**src/rtl/impuls_pkg.sv**
```systemverilog
// Shared types, default sizing and helpers for the impulse stretcher slice.
package impuls_pkg;

  typedef enum logic {
    ST_IDLE = 1'b0,
    ST_HOLD = 1'b1
  } state_t;

  localparam int unsigned DEF_CHANNELS  = 4;
  localparam int unsigned DEF_OUT_WIDTH = 16;
  localparam int unsigned DEF_HOLD_W    = 4;
  localparam int unsigned DEF_EVT_W     = 8;

  // A programmed hold of zero ticks is treated as one tick.
  function automatic logic [31:0] hold_clamp(input logic [31:0] hold_ms);
    return (hold_ms == 32'd0) ? 32'd1 : hold_ms;
  endfunction

endpackage

```
**src/rtl/impuls_channel.sv**
```systemverilog
// One impulse channel: 2-flop synchroniser, rising-edge detect, hold FSM and event counter.
module impuls_channel
  import impuls_pkg::*;
#(
  parameter int unsigned OUT_WIDTH = DEF_OUT_WIDTH,
  parameter int unsigned HOLD_W    = DEF_HOLD_W,
  parameter int unsigned EVT_W     = DEF_EVT_W
) (
  input  logic                 clock,
  input  logic                 reset,
  input  logic                 impuls,
  input  logic                 tick,
  input  logic [HOLD_W-1:0]    hold_ms,
  input  logic                 retrig,
  output logic [OUT_WIDTH-1:0] imp,
  output logic                 active,
  output logic [EVT_W-1:0]     evt_cnt
);

  state_t            state, state_d;
  logic [HOLD_W-1:0] cnt, cnt_d;
  logic [HOLD_W-1:0] hold_lat, hold_lat_d;
  logic [EVT_W-1:0]  evt_d;
  logic              s_meta, s, s_q;
  logic              trig;

  assign trig = s & ~s_q;

  always_ff @(posedge clock) begin
    if (reset) begin
      s_meta   <= 1'b0;
      s        <= 1'b0;
      s_q      <= 1'b0;
      state    <= ST_IDLE;
      cnt      <= '0;
      hold_lat <= '0;
      evt_cnt  <= '0;
      active   <= 1'b0;
      imp      <= '0;
    end else begin
      s_meta   <= impuls;
      s        <= s_meta;
      s_q      <= s;
      state    <= state_d;
      cnt      <= cnt_d;
      hold_lat <= hold_lat_d;
      evt_cnt  <= evt_d;
      active   <= (state_d == ST_HOLD);
      imp      <= (state_d == ST_HOLD) ? '1 : '0;
    end
  end

  always_comb begin
    state_d    = state;
    cnt_d      = cnt;
    hold_lat_d = hold_lat;
    evt_d      = evt_cnt;
    unique case (state)
      ST_IDLE: begin
        if (trig) begin
          state_d    = ST_HOLD;
          cnt_d      = '0;
          hold_lat_d = HOLD_W'(hold_clamp(32'(hold_ms)));
          evt_d      = evt_cnt + 1'b1;
        end
      end
      ST_HOLD: begin
        // A retrigger restarts the hold and swallows a coincident tick.
        if (trig && retrig) begin
          cnt_d      = '0;
          hold_lat_d = HOLD_W'(hold_clamp(32'(hold_ms)));
          evt_d      = evt_cnt + 1'b1;
        end else if (tick) begin
          if (cnt + 1'b1 == hold_lat) begin
            state_d = ST_IDLE;
            cnt_d   = '0;
          end else begin
            cnt_d = cnt + 1'b1;
          end
        end
      end
      default: state_d = ST_IDLE;
    endcase
  end

endmodule

```
**src/rtl/impuls_stretch.sv**
```systemverilog
// Multi-channel pulse stretcher: shared millisecond tick plus independent stretch channels.
module impuls_stretch
  import impuls_pkg::*;
#(
  parameter int unsigned CHANNELS  = DEF_CHANNELS,
  parameter int unsigned OUT_WIDTH = DEF_OUT_WIDTH,
  parameter int unsigned HOLD_W    = DEF_HOLD_W,
  parameter int unsigned EVT_W     = DEF_EVT_W
) (
  input  logic                          clock,
  input  logic                          reset,
  input  logic                          msec,
  input  logic [CHANNELS-1:0]           impuls,
  input  logic [HOLD_W-1:0]             hold_ms,
  input  logic [CHANNELS-1:0]           retrig,
  output logic [CHANNELS*OUT_WIDTH-1:0] imp,
  output logic [CHANNELS-1:0]           active,
  output logic [CHANNELS*EVT_W-1:0]     evt_cnt
);

  logic msec_q;
  logic tick;

  // tick is the registered msec rising edge, so it is high the cycle after
  // msec is first sampled high, regardless of the msec high time.
  always_ff @(posedge clock) begin
    if (reset) begin
      msec_q <= 1'b0;
      tick   <= 1'b0;
    end else begin
      msec_q <= msec;
      tick   <= msec & ~msec_q;
    end
  end

  for (genvar k = 0; k < CHANNELS; k++) begin : g_ch
    impuls_channel #(
      .OUT_WIDTH (OUT_WIDTH),
      .HOLD_W    (HOLD_W),
      .EVT_W     (EVT_W)
    ) u_ch (
      .clock   (clock),
      .reset   (reset),
      .impuls  (impuls[k]),
      .tick    (tick),
      .hold_ms (hold_ms),
      .retrig  (retrig[k]),
      .imp     (imp[k*OUT_WIDTH +: OUT_WIDTH]),
      .active  (active[k]),
      .evt_cnt (evt_cnt[k*EVT_W +: EVT_W])
    );
  end

endmodule

```
**config.mk**
```make
export PLATFORM = ihp-sg13g2
export DESIGN_NAME = impuls_stretch
export DESIGN_NICKNAME = d
export VERILOG_FILES = /design/src/rtl/impuls_pkg.sv /design/src/rtl/impuls_channel.sv /design/src/rtl/impuls_stretch.sv
export SDC_FILE = /design/constraint.sdc
export NUM_CORES = 1
export LEC_CHECK = 0
export BUFFER_PORTS_ARGS = -buffer_cell sg13g2_buf_2
export CAP_MARGIN = 20
export CORE_MARGIN = 22
export CORE_UTILIZATION = 54
export CTS_CLUSTER_SIZE = 5
export DETAILED_ROUTE_END_ITERATION = 10
export PLACE_DENSITY = 0.81
export SYNTH_ARGS = -nofsm -noshare
export SYNTH_HDL_FRONTEND = slang
export SYNTH_SLANG_ARGS = --single-unit
```
**constraint.sdc**
```tcl
create_clock -name clock -period 3.5 [get_ports clock]
set_clock_uncertainty 0.1 [all_clocks]
set_input_delay 0.35 -clock clock [delete_from_list [all_inputs] [get_ports clock]]
set_output_delay 0.35 -clock clock [all_outputs]
set_load 0.1 [all_outputs]
```
# Word level (Yosys, flattened, before mapping)
# Cells that the tools add are included.
[totals] reg_bits=146 latch_bits=0 mem_bits_rw=0 mem_bits_ro=0 inputBits=15 out_inout_bits=100 elab_cells=154 mem_count=0
[op_classes] add_sub_neg=8 multipliers=0 div=0 magnitude_cmp=0 eq_ne=16 n_shift=0 muxes=69 bitwise=14 reduce_logical=13
[ops] operator="$mux 4" n=25
[ops] operator="$mux 16" n=4
[ops] operator="$mux 8" n=8
[ops] operator="$pmux 4 s2" n=8
[ops] operator="$pmux 8 s2" n=4
[ops] operator="$add 8x1->8 const B" n=4
[ops] operator="$add 4x1->4 const B" n=4
[ops] operator="$eq 4x4->1" n=4
[ops] operator="$mux 1" n=16
[ops] operator="$reduce_and 2->1" n=8
[ops] operator="$ne 3x3->1 const B" n=4
[ops] operator="$not 1->1" n=9
[ops] operator="$ne 2x1->1 const B" n=4
[ops] operator="$ne 2x2->1 const B" n=4
[ops] operator="$pmux 1 s2" n=4
[ops] operator="$and 1x1->1" n=5
[ops] operator="$logic_and 1x1->1" n=4
[ops] operator="$logic_not 4->1" n=1

# Depth between registers and ports, before layout
# Gate-level depths: netlist of the first run.
[logic_depth] word_depth=7 mapped_depth=7 depth_no_buf=5

# Cells and area by module
# A second synthesis of the first run with hierarchy kept.
[unflattened] cells_unflattened=529 area_unflattened_um2=8168.1
[modules_own_cells] module="impuls_channel" n_inst=4 cells_per_inst=131 area_per_inst_um2=2010.3 seq_area_each_um2=979.8
[modules_own_cells] module="impuls_stretch" n_inst=1 cells_per_inst=5 area_per_inst_um2=127.0 seq_area_each_um2=98.0

# Worst setup path after synthesis of the first run
# No wires, ideal clock.
[synth_path] path_kind="reg2reg" startpoint="register g_ch[1].u_ch.evt_cnt[0]" endpoint="register g_ch[1].u_ch.evt_cnt[7]" setup_time_ns=0.124 arrival_ns=1.186 path_slack_ns=2.090 path_stages_with_launch=6 period_less_slack_ns=1.410 path_cell_list="dfrbpq_1 nand2_1 nor4_2 nand4_1 xor2_1 nor2_1"
[synth_via] elab_chain_len=3 elab_cells_between_ends=4
[synth_rtl] element="start, declared" line="impuls_channel.sv:17" rtl="output logic [EVT_W-1:0] evt_cnt"
[synth_rtl] element="start signal, assigned" line="impuls_channel.sv:47" rtl="evt_cnt <= evt_d;"
[synth_rtl] element="$add 8x1->8 (*)" line="impuls_channel.sv:64, impuls_channel.sv:72"
[synth_rtl] element="$mux 8, on equally long branches" line="impuls_channel.sv:69, impuls_channel.sv:60"
[synth_rtl] element="$pmux 8 s2 (*)" line="impuls_channel.sv:58" rtl="unique case (state)"
# Every way passes the cells marked *; elsewhere a longest branch is shown, timed or not. The select of a mux whose other input is x is not followed.
# A chain may end at the register's enable or synchronous reset.

==> results.md, run 1 <==
* Global route total overflow at 0
* PD cells at 222 mW/mm^2
* Max-cap viol count at 0
* CTS sink count at 82
* CP Capture Type: output port
* Vias per inst at 5.36
* Top cell type's share of synthesized area at 0.485
* Worst reg2reg endpoint: g_ch[1].u_ch.cnt[2]$_SDFFE_PP0P_
* Via Count at 3714
* Hold Path Class: primary input to flip-flop
* Startpoint Class: flip-flop
* Comb pwr share at 0.124
* I/O pin count at 115
* Shortest period the worst path allows at 1600 ps
* VDD IR-drop max at 7000 uV
* Critical R2R Launch: g_ch[1].u_ch.cnt[2]$_SDFFE_PP0P_
* Die X at 168 um
* Tightest Pin Transition at 380 ps
* Post-cts hold buffer count at 0
* TritonCTS Buffers at 17
* R2R depth at 5
* Final hold vios at 0
* Mapped Cells at 532
* Total Wirelength at 15700 um
* Finish-stage setup viols at 0
* Switch share at 0.221
* Post-synthesis register bit count at 82
* Core ar. at 0.0149 sq mm
* Dpl cells at 662
* Most frequent cell after synthesis: dfrbpq_1
* Post-Synthesis Cell Area at 0.00829 sq mm
* Int Power at 1.70 mW
* YS warnings at 1
* Rows at 32
* Crit Path Max Fanout at 8
* Placer Congestion at 0.577
* Total track usage at 0.0748
* Initial DRC Count at 153
* Mapped Avg Cell Area at 15.6 sq um
* First-pass GRT wire length at 24300 um
* N_diodes at 0
* Clk root buf: buf_4
* IO Port Bufs at 114
* Final Non-Filler Cells at 693
* Slew margin rel. at 0.848
* Post-synth top area cell: dfrbpq_1
* DR WL/cell at 22.7 um
* Synth cell types at 34
* TritonCTS clock tree: built
* Fraction of the yosys area taken by sequential cells at 0.485
* Dpl hpwl at 12800 um
* Area contributors post-synth: dfrbpq_1 48%, buf_1 6.7%, xor2_1 4.9%, nand2_1 4.7%, nor2_1 4.0%
* Register share of total power at 0.596
* Post-route clock period utilization at 0.456
* Detailed Routing Iterations Pass 1 at 4
* # fillers at 767
* Setup_tns at 0 ps
* Clock share of power at 0.279
* Peak Freq at 0.626 GHz
* Failing checks: max-fanout violations
* Slew Viols, Final at 0
* Initial core utilization at 0.555
* Post-layout nets at 696
* Synthesis-to-layout area growth at 18.5%
* Hold depth at 2
* Clock slew at reported path FFs at 40 ps
* Initial antenna violation count at 0
* Total leakage power at 367 nW
* Vias in the first global route at 3805
* End of the worst hold path: g_ch[3].u_ch.s_meta$_SDFF_PP0_
* Cts repair resizes at 0
* Hold Startpoint: impuls[3]
* Top FF cell, synth: dfrbpq_1
* Post CTS Setup Buffer Count at 0
* Reg2reg setup slack at 2180 ps
* Max-fanout violation count at 1
* # H-tree levels at 4
* Final ANT Viol Nets at 0
* Unrepaired setup endpoints after global routing: false
* Share of layout cells above drive strength 1 at 0.212
* Psw at 482 uW
* Clock buffer depth at 2
* Residual DRC at 0
* Tapcell count at 0
* Setup CP Type: flip-flop to output port
* Worst-Skew Late Latency at 340 ps
* DIE AREA at 0.0282 sq mm
* Worst EP required at 3050 ps
* Largest net degree at the start of global routing at 17
* Synth top cells by count: 82 x dfrbpq_1, 77 x buf_1, 54 x nand2_1, 46 x nor2_1
* Status: finished with violations
* Worst path arrival time at 1150 ps
* DIE HEIGHT at 168 um
[power groups by stage]
stage / sequential (mW) / combinational [mW] / clock (mW)
after CTS: 1.30 / 0.271 / 0.621
after global routing: 1.30 / 0.284 / 0.658
after global placement: 1.31 / 0.267 / 0
after detailed placement: 1.31 / 0.270 / 0
after floorplan: 1.33 / 0.217 / 0
final: 1.30 / 0.271 / 0.609
[layout by cell type (no fill, tap or decap), types with 20 or more instances in the layout]
master and instances:
buf_2 114, dfrbpq_1 82, tiehi 82, nand2_1 54, nor2_1 46, nor2b_1 30
nand3_1 30, xor2_1 28, inv_1 27, buf_1 24, a21oi_1 23, xnor2_1 20
[critical path: stages, from the launching register on]
cell	delay, ps
dfrbpq_1	230
buf_1	160
buf_1	170
buf_2	260
[state kept, by name (all words and copies together), names as in the netlist]
register,cells
g_ch.u_ch.s,4
g_ch.u_ch.s_q,4
g_ch.u_ch.evt_cnt,32
g_ch.u_ch.cnt,16
msec_q,1
g_ch.u_ch.s_meta,4
g_ch.u_ch.hold_lat,16
g_ch.u_ch.imp,4
tick,1
[metrics by stage]
stage	setup WS [ps]	instance area (sq um)	utilization	power (mW)	hold slack, ps
2_1_floorplan	2090	8870	-	1.54	114
3_3_place_gp	1950	9350	0.627	1.58	123
3_5_place_dp	1910	9350	0.627	1.58	137
4_1_cts	1890	9820	0.658	2.19	47.5
5_1_grt	1800	9820	0.658	2.24	32.1
6_report	1900	9820	0.658	2.18	63.4
[layer usage]
layer / vias to the layer above / GRT usage / routed length [um] / share of wire
Metal5: - / 0 / 2 / 0.00013
Metal4: 2 / 0.00257 / 791 / 0.050
Metal3: 120 / 0.111 / 6300 / 0.40
Metal2: 1605 / 0.196 / 8630 / 0.55
Metal1: 1987 / - / - / -
[final cells by class]
class / count / area (sq um) / share of cell area
sequential: 82 / 4020 / 0.409
multi-input combinational: 347 / 3460 / 0.352
timing repair buffer: 138 / 1210 / 0.123
tie: 82 / 595 / 0.0606
clock buffer: 17 / 392 / 0.0399
clock inverter: 14 / 76.2 / 0.00776
inverter: 13 / 70.8 / 0.00721
[logic make-up (layout without fill, tap and decap cells)]
kind of cell    Yosys count  count (layout)  synth area share
simple gates            237             237             0.254
flops                    82              82             0.485
compound gates           59              59            0.0724
xor+xnor                 48              48            0.0841
buf+inv                 102             182            0.0970
other cells               1              82          0.000876
mux                       3               3           0.00657
[how the worst max path moves through the flow]
stage / start / to / slack (ps) / depth (start not counted)
floorplan: g_ch[1].u_ch.evt_cnt[0]$_SDFFE_PP0P_ / g_ch[1].u_ch.evt_cnt[7]$_SDFFE_PP0P_ / 2090 / 5
global placement: reset / g_ch[3].u_ch.evt_cnt[4]$_SDFFE_PP0P_ / 1950 / 7
detailed placement: reset / g_ch[3].u_ch.evt_cnt[5]$_SDFFE_PP0P_ / 1910 / 7
CTS: g_ch[3].u_ch.imp[14]$_SDFF_PP0_ / imp[50] / 1890 / 3
global route: g_ch[0].u_ch.imp[14]$_SDFF_PP0_ / imp[13] / 1800 / 3
finish: g_ch[3].u_ch.imp[14]$_SDFF_PP0_ / imp[50] / 1900 / 3
Note: power is estimated with default switching activity, not from simulation.
==> run 2: changes to the inputs <==
--- a/config.mk
+++ b/config.mk
@@ -8,10 +8,10 @@
 export BUFFER_PORTS_ARGS = -buffer_cell sg13g2_buf_2
 export CAP_MARGIN = 20
 export CORE_MARGIN = 22
-export CORE_UTILIZATION = 54
+export CORE_UTILIZATION = 50
 export CTS_CLUSTER_SIZE = 5
 export DETAILED_ROUTE_END_ITERATION = 10
-export PLACE_DENSITY = 0.81
+export PLACE_DENSITY = 0.79
 export SYNTH_ARGS = -nofsm -noshare
 export SYNTH_HDL_FRONTEND = slang
 export SYNTH_SLANG_ARGS = --single-unit
==> constraint.sdc (replaced) <==
create_clock -name clock -period 1.3 [get_ports clock]
set_clock_uncertainty 0.1 [all_clocks]
set_input_delay 0.13 -clock clock [delete_from_list [all_inputs] [get_ports clock]]
set_output_delay 0.13 -clock clock [all_outputs]
set_load 0.1 [all_outputs]
==> results.md, run 2 (synthesis results as in run 1) <==
* Status: finished with violations
* Failing checks: max-fanout violations
* Rows at 33
* Residual DRC at 0
* Clock buffer depth at 2
* Metal2 wire length at 9510 um
* Register share of total power at 0.582
* Tapcell count at 0
* DR WL Metal4 at 713 um
* Max-fanout violation count at 1
* Commonest non-fill, non-tap cell in the layout: tiehi
* Slew Viols, Final at 0
* Critical R2R Launch: g_ch[2].u_ch.s$_SDFF_PP0_
* Clock slew at reported path FFs at 30 ps
* Final Worst Setup Slack at 34.9 ps
* Shortest period the worst path allows at 1270 ps
* I/O pin count at 115
* End of the worst hold path: g_ch[1].u_ch.hold_lat[0]$_SDFFE_PP0P_
* DIE HEIGHT at 173 um
* Worst-Skew Late Latency at 330 ps
* Comb pwr share at 0.142
* Total Wirelength at 17100 um
* Crit Path Max Fanout at 7
* Die X at 173 um
* Initial antenna violation count at 0
* Via Count at 3883
* N_diodes at 0
* CP startpoint: g_ch[2].u_ch.imp[14]$_SDFF_PP0_
* Unrepaired setup endpoints after global routing: true
* Total leakage power at 414 nW
* Hold Startpoint: hold_ms[0]
* Total track usage at 0.0769
* Clock share of power at 0.275
* Psw at 1.33 mW
* CTS sink count at 82
* Vias in the first global route at 3883
* Setup_tns at 0 ps
* Biggest registers after layout: g_ch.u_ch.evt_cnt x32, g_ch.u_ch.cnt x16, g_ch.u_ch.hold_lat x16
* Post-layout nets at 717
* Worst reg2reg endpoint: g_ch[2].u_ch.cnt[2]$_SDFFE_PP0P_
* # H-tree levels at 4
* Initial DRC Count at 282
* Final hold vios at 0
* Top sig layer: Metal4
* Finish-stage setup viols at 0
* Slew margin rel. at 0.851
* Largest net degree at the start of global routing at 17
* TritonCTS clock tree: built
* Core ar. at 0.0160 sq mm
* DR WL/cell at 23.9 um
* Startpoint Class: flip-flop
* Final ANT Viol Nets at 0
* Share of layout cells above drive strength 1 at 0.246
* Tightest Pin Transition at 375 ps
* Clk root buf: buf_4
* Placer Congestion at 0.516
* Reg2reg setup slack at 70 ps
* DP Worst Slack at 73.4 ps
* Most frequent cells in the layout: 82 x tiehi, 78 x buf_2, 67 x dfrbpq_1, 54 x nand2_1, 46 x nor2_1
* Hold depth at 4
* VDD IR-drop max at 13000 uV
* Setup CP Type: flip-flop to output port
* Routed wl Metal3 at 6890 um
* Hold Path Class: primary input to flip-flop
* Final Non-Filler Cells at 715
* IO Port Bufs at 114
* First-pass GRT wire length at 25900 um
* DIE AREA at 0.0298 sq mm
* Worst EP required at 1070 ps
* Worst path arrival time at 1040 ps
* Post-DP Area at 0.00944 sq mm
* Top reg by flops: g_ch.u_ch.evt_cnt
* Int Power at 4.69 mW
* Cell area after layout at 0.0106 sq mm
* Initial core utilization at 0.516
* Dpl hpwl at 13000 um
* Finished Core Util at 0.664
* TritonCTS Buffers at 17
* Global route total overflow at 0
* R2R depth at 5
* Hold slack at 49.9 ps
* Synthesis-to-layout area growth at 28.5%
* Detailed Routing Iterations Pass 1 at 4
* Dpl cells at 669
* Design Power at 6.02 mW
* PD cells at 566 mW/mm^2
* Peak Freq at 0.790 GHz
* Largest register FFs at 32
* Vias per inst at 5.43
* Max-cap viol count at 0
* CP Capture Type: output port
* Switch share at 0.222
* Post-route clock period utilization at 0.973
[run 2: changes by cell type in the layout (fill, tap and decap cells not counted), sizes merged]
cell	before	now
dlygate4sd3	0	9
buf	155	168
[run 2: repair_timing]
action                                  4_1_cts  5_1_grt
hold buffers                                  9        0
resized for setup                            64       22
setup buffers                                 0        5
endpoints found under the setup margin       44       65
endpoints found under the hold margin        19        0
pin swaps                                     0        4
[run 2: worst max-delay path by stage]
stage / cells past startpoint / to / slack [ps]
detailed placement: 5 / g_ch[1].u_ch.cnt[3]$_SDFFE_PP0P_ / 70
global route: 3 / imp[3] / -40
finish: 3 / imp[40] / 30
global placement: 5 / g_ch[1].u_ch.cnt[2]$_SDFFE_PP0P_ / 100
floorplan: 5 / g_ch[1].u_ch.evt_cnt[7]$_SDFFE_PP0P_ / -30
CTS: 3 / imp[14] / -50
[run 2: critical path, cell delays in order (launching register included)]
cell and delay (ps):
dfrbpq_1 220, buf_2 130, buf_2 150, buf_4 200
[run 2: cell type report]
class | instances | area [sq um]
clock buffers | 18 | 399
multi-input cells | 347 | 3460
repair buffers | 159 | 2000
tie cells | 82 | 595
clock inverters | 14 | 76.2
flip-flops and latches | 82 | 4040
fillers | 777 | 5400
inverters | 13 | 70.8
[run 2: per-layer routing]
layer / track usage / vias up
Metal1: - / 2034
Metal2: 0.210 / 1708
Metal3: 0.110 / 141
Metal4: 0 / 0
Metal5: 0 / -
[run 2: power groups by stage]
stage	Clock, mW	Sequential (mW)	Combinational (mW)
6_report	1.66	3.51	0.856
5_1_grt	1.80	3.51	0.894
4_1_cts	1.70	3.51	0.817
3_5_place_dp	0	3.54	0.737
3_3_place_gp	0	3.54	0.728
2_1_floorplan	0	3.57	0.584
==> run 3: changes to the inputs <==
--- a/config.mk
+++ b/config.mk
@@ -9,9 +9,12 @@
 export CAP_MARGIN = 20
 export CORE_MARGIN = 22
 export CORE_UTILIZATION = 50
+export CTS_BUF_LIST = sg13g2_buf_8 sg13g2_buf_16
 export CTS_CLUSTER_SIZE = 5
 export DETAILED_ROUTE_END_ITERATION = 10
+export GPL_TIMING_DRIVEN = 0
 export PLACE_DENSITY = 0.79
+export SLEW_MARGIN = 20
 export SYNTH_ARGS = -nofsm -noshare
 export SYNTH_HDL_FRONTEND = slang
 export SYNTH_SLANG_ARGS = --single-unit
==> results.md, run 3 (synthesis results as in run 1) <==
* Status: finished with violations
* Failing checks: max-fanout violations
* Vias in the first global route at 4196
* Max-cap viol count at 0
* Total Wirelength at 19000 um
* Register share of total power at 0.493
* # fillers at 714
* Peak Freq at 0.817 GHz
* Cell area after layout at 0.0116 sq mm
* Placer Congestion at 0.515
* Startpoint Class: flip-flop
* Critical R2R Launch: tick$_SDFF_PP0_
* Total track usage at 0.0881
* Tightest Pin Transition at 291 ps
* Register area at 0.00405 sq mm
* Slew Viols, Final at 0
* Setup_tns at 0 ps
* Worst-Skew Late Latency at 300 ps
* Synthesis-to-layout area growth at 39.7%
* Initial core utilization at 0.516
* Hold slack at 105 ps
* Int Power at 5.63 mW
* Psw at 1.50 mW
* Final Worst Setup Slack at 76.7 ps
* Detailed Routing Iterations Pass 1 at 5
* Global route total overflow at 0
* Finish-stage setup viols at 0
* Setup CP Type: flip-flop to flip-flop
* DIE HEIGHT at 173 um
* DP Worst Slack at -490 ps
* Most frequent cells in the layout: 97 x buf_2, 86 x buf_1, 82 x tiehi, 65 x dfrbpq_1, 54 x nand2_1
* Design Power at 7.12 mW
* First-pass GRT wire length at 29000 um
* Core ar. at 0.0160 sq mm
* Largest register FFs at 32
* DIE AREA at 0.0298 sq mm
* Worst reg2reg endpoint: g_ch[1].u_ch.cnt[2]$_SDFFE_PP0P_
* Total leakage power at 373 nW
* Initial antenna violation count at 0
* Worst path arrival time at 1300 ps
* VDD IR-drop max at 9940 uV
* IO Port Bufs at 113
* Residual DRC at 0
* Crit Path Max Fanout at 8
* Die X at 173 um
* TritonCTS clock tree: built
* Final hold vios at 0
* Largest net degree at the start of global routing at 17
* Switch share at 0.210
* End of the worst hold path: g_ch[2].u_ch.cnt[3]$_SDFFE_PP0P_
* Max-fanout violation count at 1
* R2R depth at 7
* Post-layout nets at 796
* Post-DP Area at 0.0101 sq mm
* CP Capture Type: flip-flop
* Clock buffer depth at 2
* Worst EP required at 1380 ps
* TritonCTS Buffers at 17
* Comb pwr share at 0.128
* Post-route clock period utilization at 0.941
* PD cells at 616 mW/mm^2
* Clock slew at reported path FFs at 30 ps
* Vias per inst at 5.25
* CTS sink count at 82
* Biggest registers after layout: g_ch.u_ch.evt_cnt x32, g_ch.u_ch.cnt x16, g_ch.u_ch.hold_lat x16
* Dpl hpwl at 14400 um
* Hold depth at 4
* Tapcell count at 0
* N_diodes at 0
* Rows at 33
* DR WL/cell at 23.9 um
* Share of layout cells above drive strength 1 at 0.247
* Clk root buf: buf_8
* Via Count at 4168
* Unrepaired setup endpoints after global routing: true
* Initial DRC Count at 261
* Slew margin rel. at 0.884
* Hold Path Class: primary input to flip-flop
* Reg2reg setup slack at 80 ps
* Final ANT Viol Nets at 0
* Hold Startpoint: reset
* # H-tree levels at 4
* I/O pin count at 115
* Area taken by multi-input logic gates at 0.00347 sq mm
* Top reg by flops: g_ch.u_ch.evt_cnt
* Shortest period the worst path allows at 1220 ps
* Clock share of power at 0.379
* Commonest non-fill, non-tap cell in the layout: buf_2
run 3: cell type report:
type,instances,area share
Sequential cell,82,0.350
Buffer,89,0.0635
Timing Repair Buffer,149,0.158
Inverter,13,0.00611
Clock buffer,17,0.0648
Clock inverter,15,0.00706
Tie cell,82,0.0514
Multi-Input combinational cell,347,0.299
run 3: power groups by stage:
stage                     Combinational, mW  Sequential, mW  Clock (mW)
after floorplan                       0.584            3.57           0
after global routing                  0.958            3.51        2.84
after global placement                0.767            3.55           0
after CTS                             0.887            3.51        2.75
after detailed placement              0.812            3.54           0
final                                 0.909            3.51        2.70
run 3: critical path, cell delays in order (launching register included):
cell      delay [ps]
dfrbpq_1         190
buf_8             80
buf_2            140
nand2_1          110
o21ai_1          130
nand3_1          150
a22oi_1          110
a21o_1            90
run 3: what timing repair did:
| action | 4_1_cts | 5_1_grt |
|---|---|---|
| pin swaps | 1 | 4 |
| hold buffers | 8 | 0 |
| setup buffers | 0 | 7 |
| endpoints found under the hold margin | 17 | 0 |
| gates resized for setup | 57 | 21 |
| endpoints found under the setup margin | 46 | 56 |
run 3: per-layer routing:
layer   share of wire  wire length (um)  track usage  vias up
Metal1              -                 -            -     2193
Metal2           0.57             10700        0.243     1835
Metal3           0.38              7300        0.122      138
Metal4          0.049               922      0.00234        2
Metal5         0.0016                31            0        -
run 3: per-stage QoR:
step / cells / utilization
floorplan: 613 / -
global placement: 726 / 0.619
detailed placement: 750 / 0.629
CTS: 788 / 0.711
global route: 794 / 0.721
finish: 794 / 0.721
run 3: worst max path at each step:
stage | depth (start not counted) | end | slack [ps] | startpoint
global placement | 5 | g_ch[1].u_ch.evt_cnt[7]$_SDFFE_PP0P_ | -40 | g_ch[1].u_ch.imp[14]$_SDFF_PP0_
floorplan | 5 | g_ch[1].u_ch.evt_cnt[7]$_SDFFE_PP0P_ | -30 | g_ch[1].u_ch.evt_cnt[3]$_SDFFE_PP0P_
global route | 4 | imp[14] | -0.05 | g_ch[0].u_ch.imp[14]$_SDFF_PP0_
detailed placement | 8 | g_ch[1].u_ch.evt_cnt[5]$_SDFFE_PP0P_ | -490 | reset
finish | 7 | g_ch[1].u_ch.cnt[2]$_SDFFE_PP0P_ | 80 | tick$_SDFF_PP0_
CTS | 5 | imp[20] | 10 | g_ch[1].u_ch.imp[14]$_SDFF_PP0_
